[src/rtl/aes_pkg.sv]
// Shared AES scheduling types: FSM states, job owner and per-requester byte counts.
package aes_pkg;

  typedef enum logic [1:0] {
    IDLE  = 2'd0,
    RUN   = 2'd1,
    DRAIN = 2'd2,
    DONE  = 2'd3
  } sched_state_t;

  typedef enum logic {
    OWN_ST = 1'b0,
    OWN_KS = 1'b1
  } owner_t;

  localparam logic [4:0] ST_BYTES = 5'd16;
  localparam logic [4:0] KS_BYTES = 5'd4;

endpackage

[src/rtl/aes_sbox_sched.sv]
// Round-robin scheduler sharing one AES S-box between SubBytes (16 B) and SubWord (4 B) jobs.
// Handshake: req is a level held until the one-cycle gnt; done pulses with result valid.
module aes_sbox_sched
  import aes_pkg::*;
#(
  parameter int SBOX_PIPE = 0
) (
  input  logic         clk,
  input  logic         rst_n,
  input  logic         st_req,
  input  logic [127:0] st_data,
  output logic         st_gnt,
  output logic         st_done,
  output logic [127:0] st_result,
  input  logic         ks_req,
  input  logic [31:0]  ks_data,
  output logic         ks_gnt,
  output logic         ks_done,
  output logic [31:0]  ks_result,
  output logic [7:0]   sb_in,
  input  logic [7:0]   sb_out,
  output logic         busy
);

  sched_state_t state;
  owner_t       owner;
  owner_t       last_owner;
  owner_t       grant_own;
  logic         grant_any;

  logic [127:0] working;
  logic [127:0] acc;
  logic [127:0] acc_nxt;
  logic [4:0]   iss_cnt;
  logic [4:0]   n_bytes;

  // sb_vld/sb_idx tag the byte currently on sb_in; p_* is the same tag one cycle later.
  logic         sb_vld;
  logic [3:0]   sb_idx;
  logic         p_vld;
  logic [3:0]   p_idx;
  logic         cap_vld;
  logic [3:0]   cap_idx;
  logic         last_issue_on_bus;

  assign busy = (state != IDLE);

  assign grant_any = st_req | ks_req;
  assign grant_own = (st_req && ks_req) ? ((last_owner == OWN_ST) ? OWN_KS : OWN_ST)
                   : (ks_req ? OWN_KS : OWN_ST);

  assign cap_vld = (SBOX_PIPE != 0) ? p_vld : sb_vld;
  assign cap_idx = (SBOX_PIPE != 0) ? p_idx : sb_idx;
  assign last_issue_on_bus = sb_vld && ({1'b0, sb_idx} == (n_bytes - 5'd1));

  always_comb begin
    acc_nxt = acc;
    if (cap_vld) acc_nxt[{cap_idx, 3'b000} +: 8] = sb_out;
  end

  always_ff @(posedge clk or negedge rst_n) begin
    if (!rst_n) begin
      state      <= IDLE;
      owner      <= OWN_ST;
      last_owner <= OWN_ST;
      working    <= '0;
      acc        <= '0;
      iss_cnt    <= '0;
      n_bytes    <= '0;
      sb_vld     <= 1'b0;
      sb_idx     <= '0;
      p_vld      <= 1'b0;
      p_idx      <= '0;
      sb_in      <= '0;
      st_gnt     <= 1'b0;
      ks_gnt     <= 1'b0;
      st_done    <= 1'b0;
      ks_done    <= 1'b0;
      st_result  <= '0;
      ks_result  <= '0;
    end else begin
      st_gnt  <= 1'b0;
      ks_gnt  <= 1'b0;
      st_done <= 1'b0;
      ks_done <= 1'b0;
      p_vld   <= sb_vld;
      p_idx   <= sb_idx;
      acc     <= acc_nxt;
      case (state)
        // The DONE cycle itself never shows a gnt; its arbitration lands on the next cycle.
        IDLE, DONE: begin
          sb_in  <= '0;
          sb_vld <= 1'b0;
          if (grant_any) begin
            owner      <= grant_own;
            last_owner <= grant_own;
            iss_cnt    <= '0;
            acc        <= '0;
            state      <= RUN;
            if (grant_own == OWN_KS) begin
              ks_gnt  <= 1'b1;
              working <= {96'b0, ks_data};
              n_bytes <= KS_BYTES;
            end else begin
              st_gnt  <= 1'b1;
              working <= st_data;
              n_bytes <= ST_BYTES;
            end
          end else begin
            state <= IDLE;
          end
        end
        RUN: begin
          if (iss_cnt < n_bytes) begin
            sb_in   <= working[7:0];
            working <= working >> 8;
            sb_vld  <= 1'b1;
            sb_idx  <= iss_cnt[3:0];
            iss_cnt <= iss_cnt + 5'd1;
          end else begin
            sb_in  <= '0;
            sb_vld <= 1'b0;
          end
          if (last_issue_on_bus) begin
            if (SBOX_PIPE == 0) begin
              state <= DONE;
              if (owner == OWN_ST) begin
                st_result <= acc_nxt;
                st_done   <= 1'b1;
              end else begin
                ks_result <= acc_nxt[31:0];
                ks_done   <= 1'b1;
              end
            end else begin
              state <= DRAIN;
            end
          end
        end
        DRAIN: begin
          sb_in  <= '0;
          sb_vld <= 1'b0;
          state  <= DONE;
          if (owner == OWN_ST) begin
            st_result <= acc_nxt;
            st_done   <= 1'b1;
          end else begin
            ks_result <= acc_nxt[31:0];
            ks_done   <= 1'b1;
          end
        end
        default: state <= IDLE;
      endcase
    end
  end

endmodule

[config.mk]
export PLATFORM = ihp-sg13g2
export DESIGN_NAME = aes_sbox_sched
export DESIGN_NICKNAME = d
export VERILOG_FILES = /design/src/rtl/aes_pkg.sv /design/src/rtl/aes_sbox_sched.sv
export SDC_FILE = /design/constraint.sdc
export NUM_CORES = 1
export LEC_CHECK = 0
export ABC_CLOCK_PERIOD_IN_PS = 3100
export BUFFER_PORTS_ARGS = -buffer_cell sg13g2_buf_1
export CAP_MARGIN = 30
export CORE_ASPECT_RATIO = 2
export CORE_MARGIN = 24
export CORE_UTILIZATION = 40
export CTS_CLUSTER_DIAMETER = 40
export CTS_CLUSTER_SIZE = 6
export DETAILED_ROUTE_END_ITERATION = 12
export HOLD_SLACK_MARGIN = 0.12
export PLACE_DENSITY_LB_ADDON = 0.1
export SLEW_MARGIN = 40
export SYNTH_ARGS = -nofsm -noshare
export SYNTH_HDL_FRONTEND = slang
export SYNTH_SLANG_ARGS = --single-unit
[constraint.sdc]
create_clock -name clk -period 3.1 [get_ports clk]
set_input_delay 0.31 -clock clk [delete_from_list [all_inputs] [get_ports clk]]
set_output_delay 0.31 -clock clk [all_outputs]
set_load 0.02 [all_outputs]
# Word level (Yosys, flattened, before mapping)
# Index checks and enable logic that the tools add are counted.
totals:
  register_bits: 446
  latchBits: 0
  mem_bits_rw: 0
  rom_bits: 0
  in_bits: 172
  out_inout_bits: 173
  elab_cells: 80
  mem_count: 0
op_classes:
  add_sub_neg: 3
  multipliers: 0
  n_div: 0
  n_lt_le_gt_ge: 1
  eq_ne: 7
  shift: 2
  muxes: 39
  bitwise: 1
  reduce_logical: 12
ops:
  columns: ["operator", "n"]
  rows:
  - ["2-to-1 mux 128 bit", 8]
  - ["one-hot mux 128 bit (2 select lines)", 2]
  - ["bitwise mux 128 bit", 1]
  - ["variable shift 8 x 9 -> 128 bit (first input constant)", 1]
  - ["variable part select 8 x 9 -> 128 bit", 1]
  - ["2-to-1 mux 32 bit", 2]
  - ["one-hot mux 32 bit (2 select lines)", 1]
  - ["one-hot mux 8 bit (2 select lines)", 1]
  - ["2-to-1 mux 5 bit", 3]
  - ["2-to-1 mux 1 bit", 14]
  - ["one-hot mux 5 bit (2 select lines)", 1]
  - ["negator 7 -> 9 bit", 1]
  - ["2-to-1 mux 8 bit", 1]
  - ["inequality test 2 bit (second input constant)", 3]
  - ["one-hot mux 1 bit (2 select lines)", 3]
  - ["one-hot mux 2 bit (3 select lines)", 1]
  - ["AND reduction 2 bit", 3]
  - ["nonzero test 2 bit", 3]
  - ["adder 5 x 1 -> 5 bit (second input constant)", 1]
  - ["equality test 4 x 5 -> 1 bit", 1]
  - ["less-than comparator 5 bit", 1]
  - ["subtractor 5 x 1 -> 5 bit (second input constant)", 1]
  - ["equality test 2 bit (second input constant)", 2]
  - ["AND reduction 3 bit", 1]
  - ["other kinds (7)", 8]

# Logic depth before layout (Yosys ltp)
# Gate-level depths: netlist of run 1.
depth:
  ltp_word: 7
  depth_mapped: 9
  depth_no_buf: 5

# Least setup slack after synthesis of run 1
# OpenSTA, ideal clock, no wires.
synth_timing:
  path_type: "input -> register"
  from: "input port st_req"
  to: "register working[19]"
  setup_ns: 0.122
  t_arrival_ns: 1.137
  required_time_ns: 2.978
  path_slack_ns: 1.841
  path_stages: 8
  n_path_buf: 4
  path_cell_list: "or2_1 buf_1 and2_1 buf_4 a21oi_2 buf_4 buf_4 mux2_1"
synth_via:
  elab_chain_cells: 5
  word_cells_on_any_way: 8
  classes_between: "1 x eq/ne; 4 x mux; 1 x bitwise; 2 x reduce/logical"
synth_lines:
  columns: ["element", "line_no", "text"]
  rows:
  - ["from (decl)", "aes_sbox_sched.sv:10", "input logic st_req,"]
  - ["logical AND 1 bit", "aes_sbox_sched.sv:49", "assign grant_own = (st_req && ks_req) ? ((last_owner == OWN_ST) ? OWN_KS : OWN_ST)"]
  - ["2-to-1 mux 1 bit", "aes_sbox_sched.sv:49", null]
  - ["2-to-1 mux 128 bit", "aes_sbox_sched.sv:100", "if (grant_own == OWN_KS) begin"]
  - ["2-to-1 mux 128 bit", "aes_sbox_sched.sv:94", "if (grant_any) begin"]
  - ["one-hot mux 128 bit (2 select lines)", "aes_sbox_sched.sv:89", "case (state)"]
  - ["to (signal assigned)", "aes_sbox_sched.sv:102", "working <= {96'b0, ks_data};"]
  - ["to (signal assigned)", "aes_sbox_sched.sv:106", "working <= st_data;"]
  - ["to (signal assigned)", "aes_sbox_sched.sv:116", "working <= working >> 8;"]
  - ["to (decl)", "aes_sbox_sched.sv:31", "logic [127:0] working;"]
# Several ways; a longest one is shown, not always the timed one. The select of a mux whose other input is x is not followed.
# A chain may end at the register's enable or synchronous reset.

# Final worst setup path of run 1
layout_timing:
  from: "register sb_idx[1] (netlist: cap_idx[1])"
  to: "register st_result[6]"
layout_via:
  elab_chain_cells: 7
  word_cells_on_any_way: 12
  classes_between: "1 x add/sub; 2 x eq/ne; 2 x shift; 5 x mux; 2 x reduce/logical"
layout_lines:
  columns: ["element", "line_no", "text"]
  rows:
  - ["from (decl)", "aes_sbox_sched.sv:39", "logic [3:0] sb_idx;"]
  - ["from (signal assigned)", "aes_sbox_sched.sv:118", "sb_idx <= iss_cnt[3:0];"]
  - ["negator 7 -> 9 bit", "aes_sbox_sched.sv:58", "if (cap_vld) acc_nxt[{cap_idx, 3'b000} +: 8] = sb_out;"]
  - ["variable part select 8 x 9 -> 128 bit or variable shift 8 x 9 -> 128 bit (tied branches)", "aes_sbox_sched.sv:58", null]
  - ["bitwise mux 128 bit", "aes_sbox_sched.sv:58", null]
  - ["2-to-1 mux 128 bit", "aes_sbox_sched.sv:58", null]
  - ["2-to-1 mux 128 bit", "aes_sbox_sched.sv:127, aes_sbox_sched.sv:143", null]
  - ["2-to-1 mux 128 bit", "aes_sbox_sched.sv:124", "if (last_issue_on_bus) begin"]
  - ["one-hot mux 128 bit (2 select lines)", "aes_sbox_sched.sv:89", null]
  - ["to (signal assigned)", "aes_sbox_sched.sv:128", "st_result <= acc_nxt;"]
  - ["to (signal assigned)", "aes_sbox_sched.sv:144", "st_result <= acc_nxt;"]
  - ["to (decl)", "aes_sbox_sched.sv:14", "output logic [127:0] st_result,"]
# Several ways; a longest one is shown, not always the timed one. The select of a mux whose other input is x is not followed.

==> impl_metrics.csv, run 1 <==
group,metric,value,unit
floorplan,pin_count,345,
floorplan,dieArea,122000,um2
worst_setup_path,cp_data_required_time,3.30,ns
global_routing,gr-total-overflow,0,
floorplan,start_util,0.404,
timing,fmax,483,MHz
timing,grt_setup_unrepaired,"false",
detailed_routing,drcViolationCount,0,
global_routing,grt_pass1_vias,15000,
run,cap_violations,0,
hold_path,hp-class,"in2reg",
detailed_routing,firstDrtPassIters,4,
timing,setup_violations,0,
yosys,synthCells,1595,
power_and_ir_drop,p_leak,3130,nW
worst_setup_path,worst-path-stages,8,
yosys,syn-cell-area,35800,um2
worst_setup_path,worstSetupStartpointType,"flip-flop",
clocking,clk_latency,0.32,ns
detailed_routing,wl,81400,um
worst_setup_path,crit_type,"reg2reg",
placement,dpl.hpwl,65200,um
worst_setup_path,cp.arrival,2.27,ns
worst_setup_path,max_stage_delay,0.25,ns
timing,max_slew.worst_pin.slew,0.862,ns
floorplan,die_w,260,um
timing,tns,0,ns
worst_setup_path,crit_top_cell,"buf_1",
yosys,synth_ff_type,"dfrbpq_1",
clocking,h-tree-depth,4,
timing,drv_fanout,1,
global_routing,grt_pass1_wl,120000,um
clocking,clock_sinks,442,
worst_setup_path,cp_max_fo,8,
placement,post_dp_cell_area,38700,um2
global_routing,grt_max_degree,17,
timing,post-route-period-util,0.668,
global_routing,track_usage,0.0871,
worst_setup_path,cp_slowest_cell,"o21ai_1",
detailed_routing,vias_per_cell,6.30,
yosys,ys_types,30,
layout,syn2layout_area_growth,20.7,%
floorplan,die_h,471,um
clocking,cts_resized,0,
yosys,avgSynthCellArea,22.5,um2
outcome,violations,"max-fanout violations",
worst_setup_path,crit_chain,"buf_1, nand2_1, or4_1, o21ai_1, buf_2, buf_1, buf_1, mux2_1",
power_and_ir_drop,powerDensity,432,nW/um2
floorplan,rows,111,
timing,relSlewSlack,0.656,
yosys,seq_area_frac_synth,0.604,
clocking,clockBufferDepth,3,
floorplan,tap_cells,0,
worst_setup_path,crit_family,"buffers and inverters",
layout,fillerInstances,4925,
detailed_routing,ant_nets,0,
outcome,status,"complete, but fails checks",
timing,hold_viol,0,
worst_setup_path,r2r_cells,8,
layout,final_cell_mix,"591 x buf_1, 442 x dfrbpq_1, 325 x mux2_1",
worst_setup_path,crit_buf_inv,4,
layout,multiInputGateArea,11900,um2
placement,gp_congestion,0.551,
layout,layout-drive-gt1-share,0.0564,
clocking,cts_hold_buf,0,
floorplan,core-area,88600,um2
yosys,synth_fp_nets,1767,
layout,fin_area,43300,um2
clocking,tritoncts,"done",
yosys,ys.warnings.count,1,
detailed_routing,drt-initial-drc-count,603,
clocking,postCtsSetupBuffers,0,
timing,drv_slew,0,
global_routing,antenna_found_initial,0,
clocking,numCtsBuffers,94,
hold_path,min_path_cells,3,
layout,antenna_cells,0,
worst_setup_path,end_kind,"flip-flop",
layout,seq_area,21700,um2
detailed_routing,drt-wirelength-per-cell,37.6,um
power_and_ir_drop,vdd_drop_max,0.0362,V
timing,period_minus_slack,2.07,ns
yosys,ys_ff_latch,442,
layout,layout_commonest_cell,"buf_1",
clocking,clk_pin_slew_worst_paths,0.02,ns
clocking,cts-root-buf,"buf_16",
placement,portBuffers,344,
detailed_routing,vias,13600,
timing,fin_worst_skew,0.00765,ns
layout,fin_nets,2322,
==> cell usage after synthesis (2+ instances only) <==
cell type,count,share of area
nor4_1,4,0.0012
or3_1,34,0.012
o21ai_1,5,0.0013
a221oi_1,122,0.049
and2_1,164,0.042
nor2_1,21,0.0043
buf_4,23,0.0093
buf_8,16,0.011
mux2_1,325,0.16
nand3_1,4,0.0010
nor2b_1,14,0.0035
dfrbpq_1,442,0.60
nand2b_1,4,0.0010
a21oi_1,90,0.023
buf_1,77,0.016
inv_1,136,0.021
buf_2,32,0.0081
nand2_1,10,0.0020
and4_1,40,0.016
nand4_1,2,0.00061
nand3b_1,2,0.00071
nor3_1,6,0.0015
or2_1,2,0.00051
a21o_1,14,0.0050
==> stage by stage <==
stage / power [mW] / util / hold slack (ns) / worst slack (ns) / cells
after floorplan: 11.4 / - / 0.255 / 1.84 / 1595
after global placement: 12.1 / 0.437 / 0.265 / 1.05 / 2054
after detailed placement: 12.2 / 0.437 / 0.267 / 0.974 / 2054
after CTS: 18.8 / 0.488 / 0.124 / 0.984 / 2162
after global routing: 19.3 / 0.488 / 0.124 / 0.756 / 2162
final: 18.7 / 0.488 / 0.184 / 1.03 / 2162
==> routing by layer <==
| layer | global-route usage | up-vias | routed length (um) | share of wire |
|---|---|---|---|---|
| Metal1 | - | 7108 | - | - |
| Metal2 | 0.218 | 6430 | 44200 | 0.54 |
| Metal3 | 0.139 | 90 | 36700 | 0.45 |
| Metal4 | 0 | 0 | 496 | 0.0061 |
| Metal5 | 0 | - | 0 | 0 |
==> kinds of logic after synthesis <==
family                 count (synthesis)  share of synthesized area
flip-flops                           442                      0.604
multiplexers                         325                      0.165
AND/OR/NAND/NOR                      310                     0.0875
buffers and inverters                284                     0.0642
AO/OA/AOI/OAI                        233                     0.0791
XOR/XNOR                               1                   0.000405
==> power breakdown <==
group	internal (mW)	total, mW	switching (mW)
registers	9.37	9.66	0.281
logic	1.17	2.45	1.28
clock network	4.61	6.56	1.95
==> worst reg2reg max path, stage delays in order, from the launching register on <==
cell,delay (ns)
dfrbpq_1,0.21
buf_1,0.17
nand2_1,0.19
or4_1,0.20
o21ai_1,0.25
buf_2,0.24
buf_1,0.24
buf_1,0.25
mux2_1,0.21
==> final timing paths <==
| check | slack (ns) | endpoint | startpoint |
|---|---|---|---|
| hold reg to reg | 0.27 | sb_in[2] | working[2] |
| hold / removal | 0.18 | working[39] | st_data[39] |
| setup reg to reg | 1.03 | st_result[6] | cap_idx[1] |
| setup / recovery | 1.03 | st_result[6] | cap_idx[1] |
| max in group asynchronous | 1.82 | st_result[102] | rst_n |
| min in group asynchronous | 0.43 | st_result[109] | rst_n |
==> state kept, by name (all words and copies together) (netlist names), 4 cells and up <==
name / flops
working: 128
cap_idx: 4
acc: 128
sb_in: 8
st_result: 128
iss_cnt: 5
ks_result: 32
==> final cells by class <==
cell class                 count  share of cell area
sequential                   442               0.501
inverter                     136              0.0171
clock inverter                 8             0.00113
timing repair buffer         607               0.103
multi-input combinational    869               0.275
clock buffer                 100               0.103
No activity file was read; power rests on OpenSTA's default activity.
==> run 2: changes to the inputs <==
Settings changed: ABC_AREA set to 1, ABC_CLOCK_PERIOD_IN_PS 3100 to 1700.
Clock period 3.1 ns to 1.7 ns, I/O delays scaled along.
==> impl_metrics.csv, run 2 <==
group,metric,value,unit
global_routing,antenna_found_initial,0,
yosys,netlist_top_cells_area,"dfrbpq_1 60%, nand2_1 14%, o21ai_1 8.3%, a22oi_1 2.7%, nor2_1 2.0%",
timing,max_slew.worst_pin.slew,0.422,ns
yosys,synthCells,2152,
floorplan,pin_count,345,
layout,layout-drive-gt1-share,0.0774,
yosys,synthTopCellsByCount,"677 x nand2_1, 442 x dfrbpq_1, 329 x o21ai_1, 101 x inv_1, 101 x nor2_1",
floorplan,core-area,89000,um2
detailed_routing,ant_nets,0,
yosys,ys.warnings.count,1,
placement,portBuffers,344,
timing,holdWs,0.173,ns
worst_setup_path,crit_buf_inv,2,
worst_setup_path,rrSetupSlack,0.17,ns
hold_path,min_from,"ks_data[1]",
clocking,numCtsBuffers,95,
detailed_routing,drcViolationCount,0,
worst_setup_path,rr_startpoint,"cap_idx[0]",
layout,final_cell_mix,"677 x nand2_1, 605 x buf_1, 442 x dfrbpq_1",
timing,fmax,653,MHz
worst_setup_path,worstSetupStartpointType,"flip-flop",
timing,grt_setup_unrepaired,"false",
timing,relSlewSlack,0.832,
outcome,violations,"max-fanout violations",
global_routing,grt_max_degree,17,
floorplan,start_util,0.406,
clocking,tritoncts,"done",
yosys,synth_fp_nets,2324,
run,cap_violations,0,
layout,fin_area,46100,um2
global_routing,grt_pass1_vias,17700,
yosys,yosysMostFrequentCell,"nand2_1",
yosys,ys_ff_latch,442,
detailed_routing,vias,17000,
detailed_routing,wl,89400,um
detailed_routing,wl_metal2,48700,um
clocking,clk_latency,0.33,ns
layout,syn2layout_area_growth,27.4,%
floorplan,die_h,473,um
yosys,synth_area_leader_cell,"dfrbpq_1",
floorplan,dieArea,123000,um2
power_and_ir_drop,pwr-share-seq,0.479,
power_and_ir_drop,swShare,0.271,
placement,post_dp_cell_area,39800,um2
detailed_routing,drt-initial-drc-count,897,
placement,gp_congestion,0.569,
detailed_routing,drt-wirelength-per-cell,30.8,um
timing,period_minus_slack,1.53,ns
yosys,synth_ff_type,"dfrbpq_1",
global_routing,grt_pass1_wl,133000,um
timing,hold_viol,0,
worst_setup_path,cp_max_fo,7,
detailed_routing,dr_wl_metal4,2880,um
yosys,yosys.area.top_type_share,0.599,
hold_path,min_path_cells,5,
hold_path,hp-class,"in2reg",
detailed_routing,vias_per_cell,5.86,
worst_setup_path,crit_chain,"nor2_2, buf_1, a21oi_2, buf_2, nand2_1, o21ai_1, nand2_1, nand2_1",
layout,layout_commonest_cell,"nand2_1",
floorplan,tap_cells,0,
yosys,seq_area_frac_synth,0.599,
power_and_ir_drop,comb_power_share,0.246,
timing,setup_violations,0,
hold_path,whs_endpoint,"working[1]",
timing,fin_worst_skew,0.0114,ns
global_routing,track_usage,0.0951,
floorplan,die_w,261,um
power_and_ir_drop,powerDensity,947,nW/um2
global_routing,gr-total-overflow,0,
power_and_ir_drop,clockPowerShare,0.275,
power_and_ir_drop,power,43.7,mW
timing,drv_slew,0,
yosys,ys_types,28,
worst_setup_path,cp_slowest_cell,"dfrbpq_1",
layout,fin_nets,3060,
power_and_ir_drop,p_leak,3000,nW
power_and_ir_drop,power.switching,11.8,mW
placement,dpl.hpwl,71900,um
worst_setup_path,r2r_cells,8,
worst_setup_path,cp.arrival,1.74,ns
detailed_routing,firstDrtPassIters,5,
outcome,status,"complete, but fails checks",
worst_setup_path,r2r_end,"st_result[107]",
layout,antenna_cells,0,
clocking,clk_pin_slew_worst_paths,0.02,ns
worst_setup_path,crit_type,"reg2reg",
worst_setup_path,crit_top_cell,"nand2_1",
layout,seq_area,21700,um2
timing,tns,0,ns
worst_setup_path,crit_family,"simple AND/OR/NAND/NOR gates",
layout,fillerInstances,5015,
clocking,clock_sinks,442,
worst_setup_path,cp_data_required_time,1.91,ns
worst_setup_path,max_stage_delay,0.27,ns
timing,post-route-period-util,0.901,
power_and_ir_drop,intPower,31.8,mW
layout,multiInputGateArea,12100,um2
yosys,syn-cell-area,36200,um2
yosys,avgSynthCellArea,16.8,um2
timing,drv_fanout,1,
layout,top_regs,"acc x128, st_result x128, working x128",
detailed_routing,wl_metal3,37800,um
power_and_ir_drop,vdd_drop_max,0.0553,V
clocking,h-tree-depth,4,
floorplan,rows,111,
worst_setup_path,end_kind,"flip-flop",
clocking,cts-root-buf,"buf_16",
clocking,clockBufferDepth,3,
==> run 2: timing repair <==
item                       CTS  global route
hold endpoints to repair   102             1
resized for setup            0             1
setup endpoints to repair    0            23
setup buffers                0             2
hold buffers               102             1
==> run 2: cell families (layout without fill, tap and decap cells) <==
group	count (synthesis)	count (layout)	synth area share
simple gates	963	963	0.206
compound gates	487	487	0.128
xor+xnor	2	2	0.000803
buf+inv	258	1012	0.0666
flops	442	442	0.599
==> run 2: worst reg2reg max path, stage by stage (launching register included) <==
cell	delay (ns)
dfrbpq_1	0.27
nor2_2	0.12
buf_1	0.19
a21oi_2	0.21
buf_2	0.17
nand2_1	0.15
o21ai_1	0.17
nand2_1	0.10
nand2_1	0.04
==> run 2: area by class of cell <==
cell class                      instances  share of cell area
Clock buffer                           99              0.0965
Sequential cell                       442               0.470
Clock inverter                         16             0.00205
Multi-Input combinational cell       1452               0.263
Timing Repair Buffer                  783               0.155
Inverter                              114              0.0141
==> run 2: power groups by stage <==
stage               registers (mW)  clock network [mW]  logic, mW
floorplan                     21.5                   0       6.24
global placement              21.0                   0       10.6
detailed placement            21.0                   0       10.7
CTS                           21.0                12.1       10.9
global route                  21.2                12.5       12.1
finish                        20.9                12.0       10.8
==> run 2: routing by layer <==
layer,up-vias,GRT usage
Metal5,-,0
Metal3,300,0.141
Metal1,8869,-
Metal4,2,0.00370
Metal2,7856,0.247
==> run 2: worst max-delay path by stage <==
| stage | end | cells past startpoint | slack [ns] | startpoint |
|---|---|---|---|---|
| after global placement | ks_result[8] | 8 | 0.22 | cap_idx[0] |
| after detailed placement | st_result[103] | 9 | 0.16 | cap_idx[0] |
| after floorplan | st_result[40] | 14 | 0.55 | cap_idx[2] |
| after global routing | working[84] | 9 | 0.03 | state[1] |
| final | st_result[107] | 8 | 0.17 | cap_idx[0] |
| after CTS | working[110] | 9 | 0.16 | state[1] |
==> run 2: stage by stage <==
stage | cells | util | worst slack [ns]
2_1_floorplan | 2152 | - | 0.553
3_3_place_gp | 2684 | 0.447 | 0.221
3_5_place_dp | 2686 | 0.448 | 0.159
4_1_cts | 2903 | 0.517 | 0.164
5_1_grt | 2906 | 0.518 | 0.0265
6_report | 2906 | 0.518 | 0.168
==> run 3: changes to the inputs <==
Settings changed: RECOVER_POWER set to 25.
==> impl_metrics.csv, run 3 (same netlist as run 2, synthesis figures left out) <==
group,metric,value,unit
outcome,status,"complete, but fails checks",
outcome,violations,"max-fanout violations",
timing,drv_slew,0,
clocking,numCtsBuffers,95,
layout,fin_area,46000,um2
clocking,clockBufferDepth,3,
timing,tns,0,ns
placement,post_dp_cell_area,39800,um2
detailed_routing,drt-wirelength-per-cell,30.8,um
worst_setup_path,crit_path_start,"cap_idx[0]",
power_and_ir_drop,p_leak,3000,nW
clocking,clk_latency,0.33,ns
clocking,tritoncts,"done",
placement,gp_congestion,0.569,
global_routing,grt_pass1_wl,133000,um
worst_setup_path,rrSetupSlack,0.17,ns
worst_setup_path,worstSetupEndpoint,"st_result[14]",
hold_path,hp-class,"in2reg",
global_routing,grt_pass1_vias,17700,
detailed_routing,drcViolationCount,0,
global_routing,antenna_found_initial,0,
layout,layout_commonest_cell,"nand2_1",
layout,fillerInstances,5021,
timing,post-route-period-util,0.901,
worst_setup_path,rr_startpoint,"cap_idx[0]",
placement,portBuffers,344,
detailed_routing,ant_nets,0,
power_and_ir_drop,powerDensity,949,nW/um2
worst_setup_path,cp_data_required_time,1.90,ns
worst_setup_path,cp_slowest_cell,"dfrbpq_1",
floorplan,rows,111,
timing,max_slew.worst_pin.slew,0.416,ns
layout,syn2layout_area_growth,27.2,%
detailed_routing,wl,89400,um
worst_setup_path,crit_chain,"nor2_2, buf_1, a21oi_2, buf_2, nand2_1, nand2b_1, o21ai_1, nand2_1, nand2_1",
timing,drv_fanout,1,
timing,relSlewSlack,0.834,
global_routing,grt_max_degree,17,
detailed_routing,firstDrtPassIters,5,
worst_setup_path,worst-path-stages,9,
power_and_ir_drop,vdd_drop_max,0.0554,V
clocking,h-tree-depth,4,
worst_setup_path,crit_buf_inv,2,
timing,fmax,653,MHz
global_routing,track_usage,0.0951,
timing,fin_worst_skew,0.0113,ns
floorplan,core-area,89000,um2
worst_setup_path,crit_family,"simple AND/OR/NAND/NOR gates",
worst_setup_path,worstSetupStartpointType,"flip-flop",
floorplan,die_w,261,um
worst_setup_path,cp.arrival,1.73,ns
layout,fin_nets,3060,
floorplan,dieArea,123000,um2
placement,dpl.hpwl,71900,um
detailed_routing,vias_per_cell,5.84,
floorplan,pin_count,345,
worst_setup_path,r2r_cells,9,
clocking,clk_pin_slew_worst_paths,0.02,ns
timing,grt_setup_unrepaired,"false",
layout,top_regs,"acc x128, st_result x128, working x128",
detailed_routing,vias,17000,
clocking,clock_sinks,442,
timing,setup_violations,0,
timing,hold_viol,0,
worst_setup_path,cp_max_fo,7,
worst_setup_path,crit_type,"reg2reg",
run,cap_violations,0,
worst_setup_path,end_kind,"flip-flop",
layout,layout-drive-gt1-share,0.0733,
timing,period_minus_slack,1.53,ns
clocking,cts-root-buf,"buf_16",
worst_setup_path,r2r_end,"st_result[14]",
floorplan,tap_cells,0,
floorplan,start_util,0.406,
worst_setup_path,crit_top_cell,"nand2_1",
global_routing,gr-total-overflow,0,
hold_path,min_path_cells,5,
worst_setup_path,max_stage_delay,0.27,ns
floorplan,die_h,473,um
detailed_routing,drt-initial-drc-count,925,
layout,antenna_cells,0,
layout,final_cell_mix,"677 x nand2_1, 617 x buf_1, 442 x dfrbpq_1",
-- run 3: cell types whose count changed in the layout (fill, tap and decap cells not counted) --
cell	previous run	this run
buf_1	605	617
buf_2	41	34
buf_8	21	18
buf_4	14	12
-- run 3: worst min path at each step --
stage                           from    endpoint  slack [ns]
after floorplan           working[0]    sb_in[0]        0.26
after global placement    working[1]    sb_in[1]        0.27
after detailed placement  working[0]    sb_in[0]        0.27
after CTS                 st_data[7]  working[7]        0.12
after global routing      ks_data[4]  working[4]        0.12
final                     ks_data[1]  working[1]        0.17
-- run 3: worst min-delay path: cells and delay by family --
family / cells / cell delay (ns)
AND/OR/NAND/NOR: 1 / 0.04
AO/OA/AOI/OAI: 3 / 0.20
buffers and inverters: 1 / 0.05
-- run 3: report_power, final --
part,switching (mW),internal [mW]
Clock,3.60,8.38
Sequential,1.24,19.7
Combinational,6.98,3.78
-- run 3: repair_timing --
item / CTS / global route
resized for setup: 0 / 1
endpoints found under the hold margin: 102 / 1
hold buffers: 102 / 1
endpoints found under the setup margin: 0 / 23
setup buffers: 0 / 2
-- run 3: routing by layer --
| metal | up-vias | wire length, um | GRT usage |
|---|---|---|---|
| Metal5 | - | 4 | 0 |
| Metal1 | 8863 | - | - |
| Metal3 | 290 | 37800 | 0.141 |
| Metal4 | 2 | 2680 | 0.00370 |
| Metal2 | 7829 | 49000 | 0.247 |
-- run 3: stage by stage --
step                total power [mW]  worst slack [ns]  utilization  std cells  hold WS [ns]
CTS                             44.0             0.164        0.517       2903         0.121
detailed placement              31.8             0.159        0.448       2686         0.268
global route                    45.8            0.0265        0.517       2906         0.122
finish                          43.7             0.168        0.517       2906         0.173
global placement                31.6             0.221        0.447       2684         0.266
floorplan                       27.7             0.553            -       2152         0.256
-- run 3: cell type report --
class | instances | area, um2 | area share
clock buffers | 99 | 4450 | 0.0966
multi-input cells | 1452 | 12100 | 0.263
inverters | 114 | 651 | 0.0142
flip-flops and latches | 442 | 21700 | 0.471
repair buffers | 783 | 7070 | 0.154
clock inverters | 16 | 94.3 | 0.00205
